===== config.mk =====
export PLATFORM = asap7
export DESIGN_NAME = param_sync_fifo
export DESIGN_NICKNAME = d
export VERILOG_FILES = /design/src/rtl/param_sync_fifo.sv
export SDC_FILE = /design/constraint.sdc
export NUM_CORES = 1
export LEC_CHECK = 0
export BUFFER_PORTS_ARGS = -buffer_cell BUFx4_ASAP7_75t_R
export CORE_MARGIN = 2
export CORE_UTILIZATION = 55
export CORNER = TC
export DETAILED_ROUTE_END_ITERATION = 10
export PLACE_DENSITY = 0.81
export REMOVE_ABC_BUFFERS = 1
export SKIP_CTS_REPAIR_TIMING = 1
export SKIP_LAST_GASP = 1
export SYNTH_ARGS = -nofsm -noshare
export SYNTH_HDL_FRONTEND = slang
export SYNTH_SLANG_ARGS = --single-unit

===== constraint.sdc =====
# times in ps, capacitances in fF
create_clock -name clk -period 259 [get_ports clk]
set_clock_uncertainty 5 [all_clocks]
set_input_delay 25.9 -clock clk [delete_from_list [all_inputs] [get_ports clk]]
set_output_delay 25.9 -clock clk [all_outputs]
set_load 1 [all_outputs]

===== src/rtl/param_sync_fifo.sv =====
// Parametrised single-clock FIFO with occupancy count, threshold flags,
// sticky overflow/underflow errors and a registered read port with valid strobe.
module param_sync_fifo #(
  parameter int unsigned WIDTH    = 9,
  parameter int unsigned DEPTH    = 8,
  parameter int unsigned AF_LEVEL = DEPTH - 2,
  parameter int unsigned AE_LEVEL = 2
) (
  input  logic                       clk,
  input  logic                       rst,
  input  logic                       clr,
  input  logic                       wr_en,
  input  logic [WIDTH-1:0]           wr_data,
  input  logic                       rd_en,
  output logic [WIDTH-1:0]           rd_data,
  output logic                       rd_valid,
  output logic                       full,
  output logic                       empty,
  output logic                       almost_full,
  output logic                       almost_empty,
  output logic [$clog2(DEPTH+1)-1:0] count,
  output logic                       overflow,
  output logic                       underflow,
  input  logic                       err_clr
);

  localparam int unsigned AW = $clog2(DEPTH);
  localparam int unsigned CW = $clog2(DEPTH + 1);

  logic [WIDTH-1:0] mem [DEPTH];
  logic [AW-1:0]    wr_ptr;
  logic [AW-1:0]    rd_ptr;
  logic [CW-1:0]    count_q;
  logic             rd_accept;
  logic             wr_accept;
  logic             ovf_set;
  logic             unf_set;

  // Flags decode the count register directly so they track it with no added latency.
  assign count        = count_q;
  assign empty        = (count_q == '0);
  assign full         = (count_q == CW'(DEPTH));
  assign almost_full  = (count_q >= CW'(AF_LEVEL));
  assign almost_empty = (count_q <= CW'(AE_LEVEL));

  // A flush suppresses every transfer and error in its cycle.
  assign rd_accept = rd_en & ~empty & ~clr;
  assign wr_accept = wr_en & (~full | rd_accept) & ~clr;
  assign ovf_set   = wr_en & ~wr_accept & ~clr;
  assign unf_set   = rd_en & empty & ~clr;

  // Storage is deliberately left unreset.
  always_ff @(posedge clk) begin
    if (wr_accept) begin
      mem[wr_ptr] <= wr_data;
    end
  end

  always_ff @(posedge clk or negedge rst) begin
    if (!rst) begin
      wr_ptr    <= '0;
      rd_ptr    <= '0;
      count_q   <= '0;
      rd_data   <= '0;
      rd_valid  <= 1'b0;
      overflow  <= 1'b0;
      underflow <= 1'b0;
    end else begin
      if (clr) begin
        wr_ptr   <= '0;
        rd_ptr   <= '0;
        count_q  <= '0;
        rd_valid <= 1'b0;
      end else begin
        if (wr_accept) begin
          wr_ptr <= wr_ptr + AW'(1);
        end
        if (rd_accept) begin
          rd_data  <= mem[rd_ptr];
          rd_ptr   <= rd_ptr + AW'(1);
          rd_valid <= 1'b1;
        end else begin
          rd_valid <= 1'b0;
        end
        case ({wr_accept, rd_accept})
          2'b10:   count_q <= count_q + CW'(1);
          2'b01:   count_q <= count_q - CW'(1);
          default: count_q <= count_q;
        endcase
      end
      // A new error in the same cycle as err_clr wins over the clear.
      if (ovf_set) begin
        overflow <= 1'b1;
      end else if (err_clr) begin
        overflow <= 1'b0;
      end
      if (unf_set) begin
        underflow <= 1'b1;
      end else if (err_clr) begin
        underflow <= 1'b0;
      end
    end
  end

endmodule


; Yosys cells after proc, flatten, opt, wreduce, memory -nomap -nowiden
; Memory sizes are Yosys's and may differ from the RTL's. A register that Yosys moved wholly into a read port is not among the register bits.
; Cells that the tools add are included.
[word_totals]
reg_bits = 13
ramBits = 72
output_inout_bits = 20
word_cells = 50
n_memories = 1
[op_classes]
addsub = 4
n_lt_le_gt_ge = 2
eq_ne = 3
muxes = 13
bitwise_logic = 13
reduce_logical = 8
[memory_table]
columns = name, words, width, read_ports, rd_ports_with_merged_regs, wr, line_no
row1 = mem, 8, 9, 1, 1, 1, 30  ; logic [WIDTH-1:0] mem [DEPTH];
[ops]
columns = operator, count
row1 = two-way mux 3 bit, 4
row2 = bitwise AND 1 bit, 8
row3 = one-hot mux 4 bit (2 select lines), 1
row4 = nonzero test 2 bit, 4
row5 = two-way mux 1 bit, 7
row6 = adder 3 x 1 -> 3 bit (second input constant), 2
row7 = adder 4 x 1 -> 4 bit (second input constant), 1
row8 = == test 4 bit (second input constant), 1
row9 = greater-or-equal comparator 4 x 3 -> 1 bit (second input constant), 1
row10 = <= comparator 4 x 2 -> 1 bit (second input constant), 1
row11 = zero test 4 bit, 1
row12 = two-way mux 4 bit, 1
row13 = inverter 1 bit, 4
row14 = subtractor 4 x 1 -> 4 bit (second input constant), 1
row15 = nonzero test 3 bit, 1
row16 = == test 2 x 1 -> 1 bit (second input constant), 1
row17 = == test 2 bit (second input constant), 1
row18 = AND reduction 2 bit, 1
row19 = zero test 1 bit, 1
row20 = bitwise OR 1 bit, 1

; Depth between registers and ports, before layout
; Gate-level depths: netlist of the first run.
[depth]
word_depth = 11
ltp_mapped = 9
mapped_depth_nobuf = 7

; Worst setup path before layout of the first run
; No wires, ideal clock.
[synth_path]
path_kind = reg2reg
from = register count_q[0], in the netlist count[0]
to = register count_q[2], in the netlist count[2]
t_arrival_ps = 275.4
path_slack_ps = -43.3
path_stages_with_launch = 9
path_buffers = 1
synth_period_minus_slack_ps = 302.3
path_cell_list = DFFASRHQNx1 -> AND4x2 -> OR3x1 -> BUFx6f -> NOR2x1 -> FAx1 -> AO21x1 -> AO32x1 -> AO32x1
[synth_via]
elab_chain_len = 10
elab_cells_between_ends = 16
[synth_rtl]
columns = element, line_no
row1 = from (decl), 33  ; logic [CW-1:0] count_q;
row2 = from (signal assigned), 86  ; 2'b10: count_q <= count_q + CW'(1);
row3 = from (signal assigned), 87  ; 2'b01: count_q <= count_q - CW'(1);
row4 = from (signal assigned), 88  ; default: count_q <= count_q;
row5 = zero test 4 bit (*), 41  ; assign empty = (count_q == '0);
row6 = named net empty, 18  ; output logic empty,
row7 = inverter 1 bit (*), 47  ; assign rd_accept = rd_en & ~empty & ~clr;
row8 = bitwise AND 1 bit (*) (2 in series), 47
row9 = bitwise OR 1 bit, 48  ; assign wr_accept = wr_en & (~full | rd_accept) & ~clr;
row10 = bitwise AND 1 bit (2 in series), 48
row11 = == test 2 x 1 -> 1 bit or == test 2 bit (tied branches), 85  ; case ({wr_accept, rd_accept})
row12 = one-hot mux 4 bit (2 select lines), 85
row13 = two-way mux 4 bit, 69  ; if (clr) begin
; The timed path passes the listed nets; every way through them passes the cells marked *.
; A chain may end at the register's enable or synchronous reset.

; Worst setup path after layout of the first run
[layout_path]
from = register count_q[1], in the netlist count[1]
to = register count_q[2], in the netlist count[2]
[layout_via]
elab_chain_len = 10
elab_cells_between_ends = 16
[layout_rtl]
columns = element, line_no
row1 = zero test 4 bit, 41
row2 = inverter 1 bit, 47
row3 = bitwise AND 1 bit (2 in series), 47
row4 = bitwise OR 1 bit, 48
row5 = bitwise AND 1 bit (2 in series), 48
row6 = == test 2 x 1 -> 1 bit or == test 2 bit (tied branches), 85
row7 = one-hot mux 4 bit (2 select lines), 85
row8 = two-way mux 4 bit, 69
; Several ways; a longest one is shown, not always the timed one.

==> impl_metrics.csv, run 1 <==
group,metric,value,unit
place,globalplace.congestion,0.575,
clock_network,clk_path_buf_depth,2,
pwr,vdd_ir_drop_max,0.00826,V
worst_setup_path,reg2reg_slack,-31,ps
pwr,p_per_area,18100,nW/um^2
floorplanning,top_level_ports,35,
clock_network,cts_buffers,9,
floorplanning,die_x,15.0,um
logic_synthesis,synth_largest_area_cell,"DFFHQNx1",
worst_setup_path,timing.rr.end,"count[2]",
worst_setup_path,required,312,ps
worst_setup_path,worstPathArrival,343,ps
worst_setup_path,path_class,"register to register",
worst_setup_path,worstPathMaxFanout,5,
run_status,violations,"negative hold slack, negative setup slack",
floorplanning,std_cell_rows,39,
floorplanning,start_util,57.8,%
logic_synthesis,synth.most_common_cell,"NAND2x1",
global_routing,grt_use_total,6.79,%
timing,setup_slack,-31.1,ps
clock_network,clkLatencyLatePin,65,ps
timing,fin_crit_sh,112,%
timing,maxSlewHeadroom,66.7,%
logic_synthesis,synth_cells,486,
timing,hold_slack,-3.08,ps
global_routing,grt_pass1_wl,2020,um
global_routing,grt_pass1_vias,4097,
worst_setup_path,endpoint,"count[2]",
routing,drt_iter0_drc,141,
run_status,status,"complete, but fails checks",
timing,drv_slew,0,
timing,setup_viol,91,
timing,rsz0062_at_grt,"true",
logic_synthesis,avgSynthCellArea,0.136,um^2
logic_synthesis,synth_commonest_cells,"NAND2x1, DFFHQNx1, INVx1",
logic_synthesis,synth_top_area_share,31.8,%
floorplanning,core,114,um^2
routing,drc,0,
logic_synthesis,synth-seq-cells,94,
clock_network,root_buffer,"BUFx4",
worst_hold_path,hp-class,"input pin to register",
final_layout,drive_gt1_share,39.9,%
place,hpwl,884,um
final_layout,antennaDiodeCount,0,
worst_setup_path,rr_worst_depth,7,
worst_setup_path,cp-end-kind,"register",
final_layout,area_growth,19.3,%
timing,fmax,3450,MHz
floorplanning,die_h,15.0,um
timing,finalCriticalPeriod,290,ps
job,maxCapViolations,0,
clock_network,tritoncts,"done",
clock_network,clkSinkCount,94,
timing,hold_violations,1,
timing,tightest_slew,106,ps
routing,wire_per_inst,2.01,um
logic_synthesis,yosysUniqueCellTypes,36,
worst_setup_path,crit_path_start_kind,"register",
floorplanning,die_area,224,um^2
routing,first_pass_iters,4,
routing,drt-total-wl,1350,um
worst_setup_path,rr_startpoint,"count[1]",
global_routing,grt_max_degree,41,
global_routing,overflow,0,
place,io_buffers,34,
clock_network,clkSlewWorstSetupHoldPaths,28,ps
logic_synthesis,ys.flop_type,"DFFHQNx1",
pwr,power_leakage,72.9,nW
worst_setup_path,worstSetupStartpoint,"count[1]",
clock_network,htree_levels,3,
final_layout,final_nets,602,
logic_synthesis,synthArstFlopShare,23.4,%
logic_synthesis,yosys_warnings,1,
logic_synthesis,syn-cell-area,66.0,um^2
logic_synthesis,synth-seq-area-share,44.4,%
routing,vias_per_cell,6.96,
routing,postRouteAntennaNets,0,
logic_synthesis,yosys-top-cells-area,"DFFHQNx1, DFFASRHQNx1, NAND2x1, OA21x2, AO21x1",
timing,finalSetupTns,-1861,ps
routing,vias,4658,
## worst min-delay path by stage
stage | startpoint | to | slack, ps | cells after the start
2_1_floorplan | rst | count[0] | -0.3 | 0
3_3_place_gp | rst | count[0] | 34 | 1
3_5_place_dp | rst | count[0] | 34 | 1
4_1_cts | rst | count[0] | -39 | 1
5_1_grt | wr_en | count[2] | -7 | 2
6_report | wr_en | count[2] | -3 | 2
## cell usage in the layout (no fill, tap or decap), types with 3 or more instances in the layout
cell	synthesis	layout
AO32x1	3	3
NAND2x2	3	6
OA21x2	46	46
BUFx4f	1	3
BUFx4	0	39
DFFASRHQNx1	22	22
INVx2	1	3
INVx1	47	42
OR3x1	4	4
NOR2x2	0	9
BUFx3	3	26
AND3x1	5	4
AO21x1	43	43
BUFx2	13	19
AO33x2	9	9
TIEHIx1	1	22
DFFHQNx1	72	72
OR4x1	17	17
AND4x2	1	4
AND2x2	6	4
BUFx6f	14	27
NAND2x1	89	86
NOR2x1	41	32
OA211x2	23	23
## layer usage
layer	part of all wire [%]	up-vias	track usage (%)	routed length, um
M2	37	2535	15.8	505
M3	50	293	13.6	677
M4	10	29	1.96	135
M6	0	0	0	0
M5	2.2	0	1.70	29
M7	0	-	0	0
M1	-	1801	-	-
## metrics by stage
step	total power, mW	util [%]	worst slack [ps]	instances	instance area [um^2]
floorplan	0.967	-	-216	473	62.8
global placement	1.11	63.7	-18.6	624	72.8
detailed placement	1.12	63.7	-22.7	624	72.8
CTS	1.37	65.3	-27.0	640	74.6
global route	1.47	69.0	-34.8	669	78.8
finish	1.43	69.0	-31.1	669	78.8
## final cells by class
cell class	instances	area, um^2
fill	546	35.5
multi-input combinational	309	31.4
sequential	94	29.3
timing repair buffer	102	10.7
tap	78	2.27
inverter	48	2.25
clock buffer	15	1.74
tie	22	0.962
clock inverter	1	0.117
## cell families (layout without fill, tap and decap cells)
group	Yosys count	in the layout	share of synthesized area, %
compound gates	132	132	21.0
xor+xnor	2	2	0.486
fa+ha+maj	1	1	0.309
buf+inv	82	166	9.49
flops	94	94	44.4
other cells	1	22	0.0662
simple gates	174	174	24.2
## critical path: stages (launching register included)
cell and delay, ps:
DFFASRHQNx1 77, AND4x2 32, OR3x1 34, BUFx3 23
BUFx6f 19, OR3x1 30, AO32x1 31, AO32x1 30
## registers in the layout (all words and copies together), names as in the netlist
signal / count
rd_data: 9
wr_ptr: 3
underflow: 1
rd_valid: 1
rd_ptr: 3
count: 4
mem: 72
overflow: 1
## power breakdown
part / total [mW] / internal [mW] / switching (mW)
Sequential: 0.642 / 0.568 / 0.0741
Combinational: 0.527 / 0.313 / 0.214
Clock: 0.261 / 0.122 / 0.139
Total: 1.43 / 1.00 / 0.427
Note: power is estimated with default switching activity, not from simulation.
==> run 2: changes to the inputs <==
Settings changed: BUFFER_PORTS_ARGS -buffer_cell BUFx4_ASAP7_75t_R to -buffer_cell BUFx3_ASAP7_75t_R, SKIP_CTS_REPAIR_TIMING 1 to unset, SKIP_LAST_GASP 1 to unset.
==> impl_metrics.csv, run 2 (same netlist as run 1, synthesis figures left out) <==
group,metric,value,unit
pwr,swShare,30.0,%
place,place_area,72.5,um^2
final_layout,final_cell_mix,"NAND2x1, DFFHQNx1, BUFx3, OA21x2, INVx1",
routing,vias_per_cell,6.97,
place,globalplace.congestion,0.573,
floorplanning,die_h,15.0,um
worst_setup_path,slowest_delay,78,ps
run_status,violations,"negative setup slack",
worst_hold_path,hp-class,"input pin to register",
global_routing,overflow,0,
timing,finalSetupTns,-2112,ps
routing,drt-total-wl,1410,um
place,io_buffers,34,
timing,setup_slack,-35.6,ps
routing,postRouteAntennaNets,0,
worst_hold_path,whs_path_depth,4,
worst_setup_path,reg2reg_slack,-36,ps
worst_setup_path,path_class,"register to register",
clock_network,cts_buffers,9,
final_layout,area_growth,21.8,%
floorplanning,die_x,15.0,um
timing,drv_slew,0,
routing,drc,0,
routing,vias,4768,
timing,hold_violations,0,
final_layout,antennaDiodeCount,0,
final_layout,drive_gt1_share,42.6,%
pwr,pwr-share-comb,35.8,%
floorplanning,start_util,57.8,%
run_status,status,"complete, but fails checks",
worst_setup_path,rr_worst_depth,7,
routing,first_pass_iters,3,
timing,rsz0062_at_grt,"true",
worst_hold_path,hold_end,"count[3]",
routing,drt_iter0_drc,166,
pwr,p_per_area,18400,nW/um^2
worst_hold_path,hp-start,"rd_en",
floorplanning,top_level_ports,35,
job,maxCapViolations,0,
floorplanning,die_area,224,um^2
timing,maxSlewHeadroom,66.2,%
pwr,power_leakage,75.0,nW
routing,m2Wirelength,519,um
final_layout,top_register,"mem",
worst_setup_path,crit_family,"simple AND/OR/NAND/NOR gates",
worst_setup_path,critical_path_buf_inv_count,2,
final_layout,fill_cells,537,
pwr,power,1.48,mW
place,dp_slack,-27.2,ps
timing,fin_crit_sh,114,%
final_layout,fin_util,70.4,%
pwr,vdd_ir_drop_max,0.00898,V
final_layout,final_area,80.4,um^2
place,dp_cells,625,
worst_setup_path,rr_startpoint,"count[0]",
worst_setup_path,worstPathArrival,350,ps
global_routing,grt_pass1_wl,2190,um
global_routing,grt_pass1_vias,4404,
worst_setup_path,crit_path_top_delay_cell,"DFFASRHQNx1",
worst_setup_path,cp-end-kind,"register",
clock_network,htree_levels,3,
global_routing,grt_max_degree,27,
floorplanning,std_cell_rows,39,
place,hpwl,885,um
clock_network,clkSlewWorstSetupHoldPaths,30,ps
timing,setup_viol,90,
clock_network,tritoncts,"done",
worst_setup_path,required,314,ps
clock_network,clk_path_buf_depth,2,
global_routing,grt_use_total,7.47,%
clock_network,clkLatencyLatePin,66,ps
routing,wire_per_inst,2.06,um
worst_setup_path,crit_path_start_kind,"register",
clock_network,root_buffer,"BUFx4",
clock_network,clkSinkCount,94,
timing,finalCriticalPeriod,295,ps
pwr,seqPwrFrac,43.7,%
final_layout,largest_reg_flops,72,
routing,wl_m4,141,um
final_layout,final_common_cell,"NAND2x1",
timing,hold_slack,3.29,ps
worst_setup_path,timing.rr.end,"count[2]",
final_layout,finalNonFillerCells,684,
pwr,p_sw,0.445,mW
final_layout,final_nets,617,
floorplanning,core,114,um^2
routing,dr_wl_m3,711,um
pwr,power_frac_clock,20.6,%
timing,fmax,3390,MHz
worst_setup_path,cp_cell_sequence,"AND4x2 > OR3x1 > BUFx3 > BUFx6f > OR3x1 > AO32x1 > AO32x1",
pwr,intPower,1.04,mW
worst_setup_path,worstPathMaxFanout,6,
timing,tightest_slew,108,ps
## run 2: cell count changes in the layout (fill, tap and decap cells not counted), sizes merged
cell and delta:
BUF +13, INV +2
## run 2: layer usage
layer | vias to the layer above | global-route usage, % | part of all wire, %
M6 | 0 | 0 | 0
M1 | 1832 | - | -
M7 | - | 0 | 0
M2 | 2615 | 16.5 | 37
M5 | 0 | 2.35 | 2.6
M4 | 31 | 2.04 | 10
M3 | 290 | 15.3 | 50
## run 2: power by group through the flow
stage | clock network [mW] | registers (mW) | logic (mW)
final | 0.305 | 0.647 | 0.530
after global routing | 0.319 | 0.653 | 0.553
after CTS | 0.305 | 0.640 | 0.512
after detailed placement | 0 | 0.654 | 0.459
after global placement | 0 | 0.653 | 0.454
after floorplan | 0 | 0.659 | 0.307
## run 2: layout make-up
type	count	area (um^2)	share of cell area (%)
Clock buffer	13	1.98	2.47
Clock inverter	3	0.248	0.308
Inverter	48	2.19	2.72
Multi-Input combinational cell	309	31.9	39.7
Sequential cell	94	29.3	36.5
Tap cell	78	2.27	2.83
Tie cell	22	0.962	1.20
Timing Repair Buffer	117	11.5	14.4
## run 2: worst min-delay path, stage by stage
cell	delay [ps]
BUFx2	13
BUFx3	23
AO221x1	25
INVx1	7
## run 2: repair_timing
item / CTS / global route
resized for setup: 25 / 37
hold endpoints to repair: 99 / 0
setup buffers: 6 / 3
hold buffers: 28 / 0
cloned: 5 / 2
pin swaps: 15 / 14
setup endpoints to repair: 89 / 93
## run 2: worst max-delay path by stage
| stage | cells past startpoint | slack [ps] | endpoint | from |
|---|---|---|---|---|
| after global placement | 6 | -22 | mem[5][0] | count[2] |
| final | 7 | -36 | count[2] | count[0] |
| after global routing | 7 | -39 | mem[5][2] | count[3] |
| after floorplan | 4 | -216 | rd_data[0] | rd_ptr[1] |
| after CTS | 7 | -27 | count[1] | count[0] |
| after detailed placement | 6 | -27 | mem[0][2] | count[2] |
==> run 3: changes to the inputs <==
Settings changed: CORE_UTILIZATION 55 to 60, PLACE_DENSITY 0.81 to 0.84, SLEW_MARGIN set to 0.
Clock period 259 ps to 356 ps, I/O delays scaled along.
==> impl_metrics.csv, run 3 (same netlist as run 1, synthesis figures left out) <==
group,metric,value,unit
clock_network,ctsResizeCount,0,
clock_network,clkLatencyLatePin,70,ps
timing,setup_viol,0,
timing,tightest_slew,115,ps
floorplanning,core,107,um^2
timing,finalCriticalPeriod,322,ps
worst_setup_path,cp_cell_sequence,"AND3x4 > AO211x2 > OR4x1 > BUFx3 > NAND2x1 > OA21x2",
place,hpwl,813,um
run_status,status,"completed",
worst_setup_path,path_class,"register to register",
routing,drc,0,
final_layout,final_common_cell,"NAND2x1",
floorplanning,die_x,14.5,um
worst_setup_path,slowest_delay,97,ps
clock_network,root_buffer,"BUFx2",
clock_network,tritoncts,"done",
job,maxCapViolations,0,
worst_setup_path,crit_path_top_delay_cell,"DFFASRHQNx1",
timing,setup_slack,34.0,ps
final_layout,final_nets,584,
global_routing,grt_pass1_wl,2040,um
global_routing,grt_util_m2,16.9,%
floorplanning,die_h,14.5,um
routing,drt-total-wl,1260,um
worst_hold_path,hp-class,"input pin to register",
place,dp_slack,43.5,ps
final_layout,antennaDiodeCount,0,
worst_setup_path,cp-end-kind,"register",
pwr,power_leakage,60.9,nW
final_layout,largest_reg_flops,72,
clock_network,htree_levels,3,
worst_setup_path,worstPathArrival,373,ps
routing,drt_iter0_drc,124,
timing,rsz0062_at_grt,"false",
pwr,vdd_ir_drop_max,0.00536,V
routing,postRouteAntennaNets,0,
timing,hold_slack,4.09,ps
floorplanning,start_util,61.8,%
floorplanning,die_area,210,um^2
timing,maxSlewHeadroom,64.1,%
global_routing,grtUsagem4,2.02,%
timing,fmax,3110,MHz
global_routing,grt_max_degree,41,
timing,hold_violations,0,
worst_setup_path,worstPathMaxFanout,18,
routing,vias,4462,
final_layout,top_register,"mem",
global_routing,grt_use_total,7.34,%
final_layout,fill_cells,554,
clock_network,clkSinkCount,94,
floorplanning,top_level_ports,35,
final_layout,final_cell_mix,"NAND2x1, DFFHQNx1, BUFx3, INVx1, OA21x2",
final_layout,area_growth,11.2,%
routing,wire_per_inst,1.94,um
place,globalplace.congestion,0.542,
global_routing,overflow,0,
routing,first_pass_iters,4,
clock_network,clkSlewWorstSetupHoldPaths,47,ps
place,io_buffers,34,
worst_setup_path,crit_path_start_kind,"register",
pwr,p_per_area,12800,nW/um^2
floorplanning,std_cell_rows,38,
global_routing,use_m3,15.1,%
timing,drv_slew,0,
routing,vias_per_cell,6.88,
clock_network,clk_path_buf_depth,2,
global_routing,busiest_layer,"M2",
worst_setup_path,required,407,ps
final_layout,drive_gt1_share,34.2,%
clock_network,cts_buffers,9,
timing,fin_crit_sh,90.5,%
global_routing,grt_pass1_vias,4176,
-- run 3: cell types whose count changed in the layout (fill, tap and decap cells not counted), sizes merged --
cell and delta:
BUF -34, INV +1
-- run 3: timing repair --
action / 4_1_cts / 5_1_grt
endpoints found under the hold margin: 99 / 0
setup buffers: 0 / 0
hold buffers: 33 / 0
-- run 3: layout make-up --
cell class / count / area, um^2 / share of cell area [%]
tie: 22 / 0.962 / 1.31
clock inverter: 4 / 0.350 / 0.477
timing repair buffer: 84 / 6.98 / 9.52
multi-input combinational: 309 / 30.4 / 41.4
clock buffer: 12 / 1.05 / 1.43
tap: 76 / 2.22 / 3.02
sequential: 94 / 29.3 / 40.0
inverter: 48 / 2.11 / 2.88
-- run 3: metrics by stage --
| stage | instance area, um^2 | util [%] | cells | total power, mW | setup TNS (ps) |
|---|---|---|---|---|---|
| after floorplan | 62.8 | - | 473 | 0.703 | -1063 |
| after global placement | 69.6 | 65.1 | 600 | 0.779 | 0 |
| after detailed placement | 69.6 | 65.1 | 600 | 0.785 | 0 |
| after CTS | 73.4 | 68.6 | 649 | 0.939 | 0 |
| after global routing | 73.4 | 68.6 | 649 | 0.970 | 0 |
| final | 73.4 | 68.6 | 649 | 0.937 | 0 |
-- run 3: critical path, delay by kind of cell, from the launching register on --
kind | cells | cell delay, ps
simple gates | 3 | 110
compound gates | 2 | 55
flops | 1 | 97
buf+inv | 1 | 37
-- run 3: path summary, 6_finish.rpt --
path,from,end,slack [ps],depth (start not counted)
max,count[2],mem[5][4],34,6
min,rd_en,count[3],4,4
max reg2reg,count[2],mem[5][4],34,6
min reg2reg,mem[2][3],mem[2][3],59,2
max in group asynchronous,rst,rd_data[1],295,4
min in group asynchronous,rst,count[0],10,4
-- run 3: report_power, final --
| part | leakage, nW | internal, mW | switching (mW) |
|---|---|---|---|
| clock network | 1.53 | 0.0511 | 0.107 |
| registers | 19.7 | 0.412 | 0.0571 |
| logic | 39.7 | 0.177 | 0.132 |
| total | 60.9 | 0.640 | 0.297 |
-- run 3: layer usage --
layer  part of all wire [%]  wire [um]
M3                       50        634
M4                      9.6        121
M6                        0          0
M7                        0          0
M5                      1.5         19
M2                       38        482
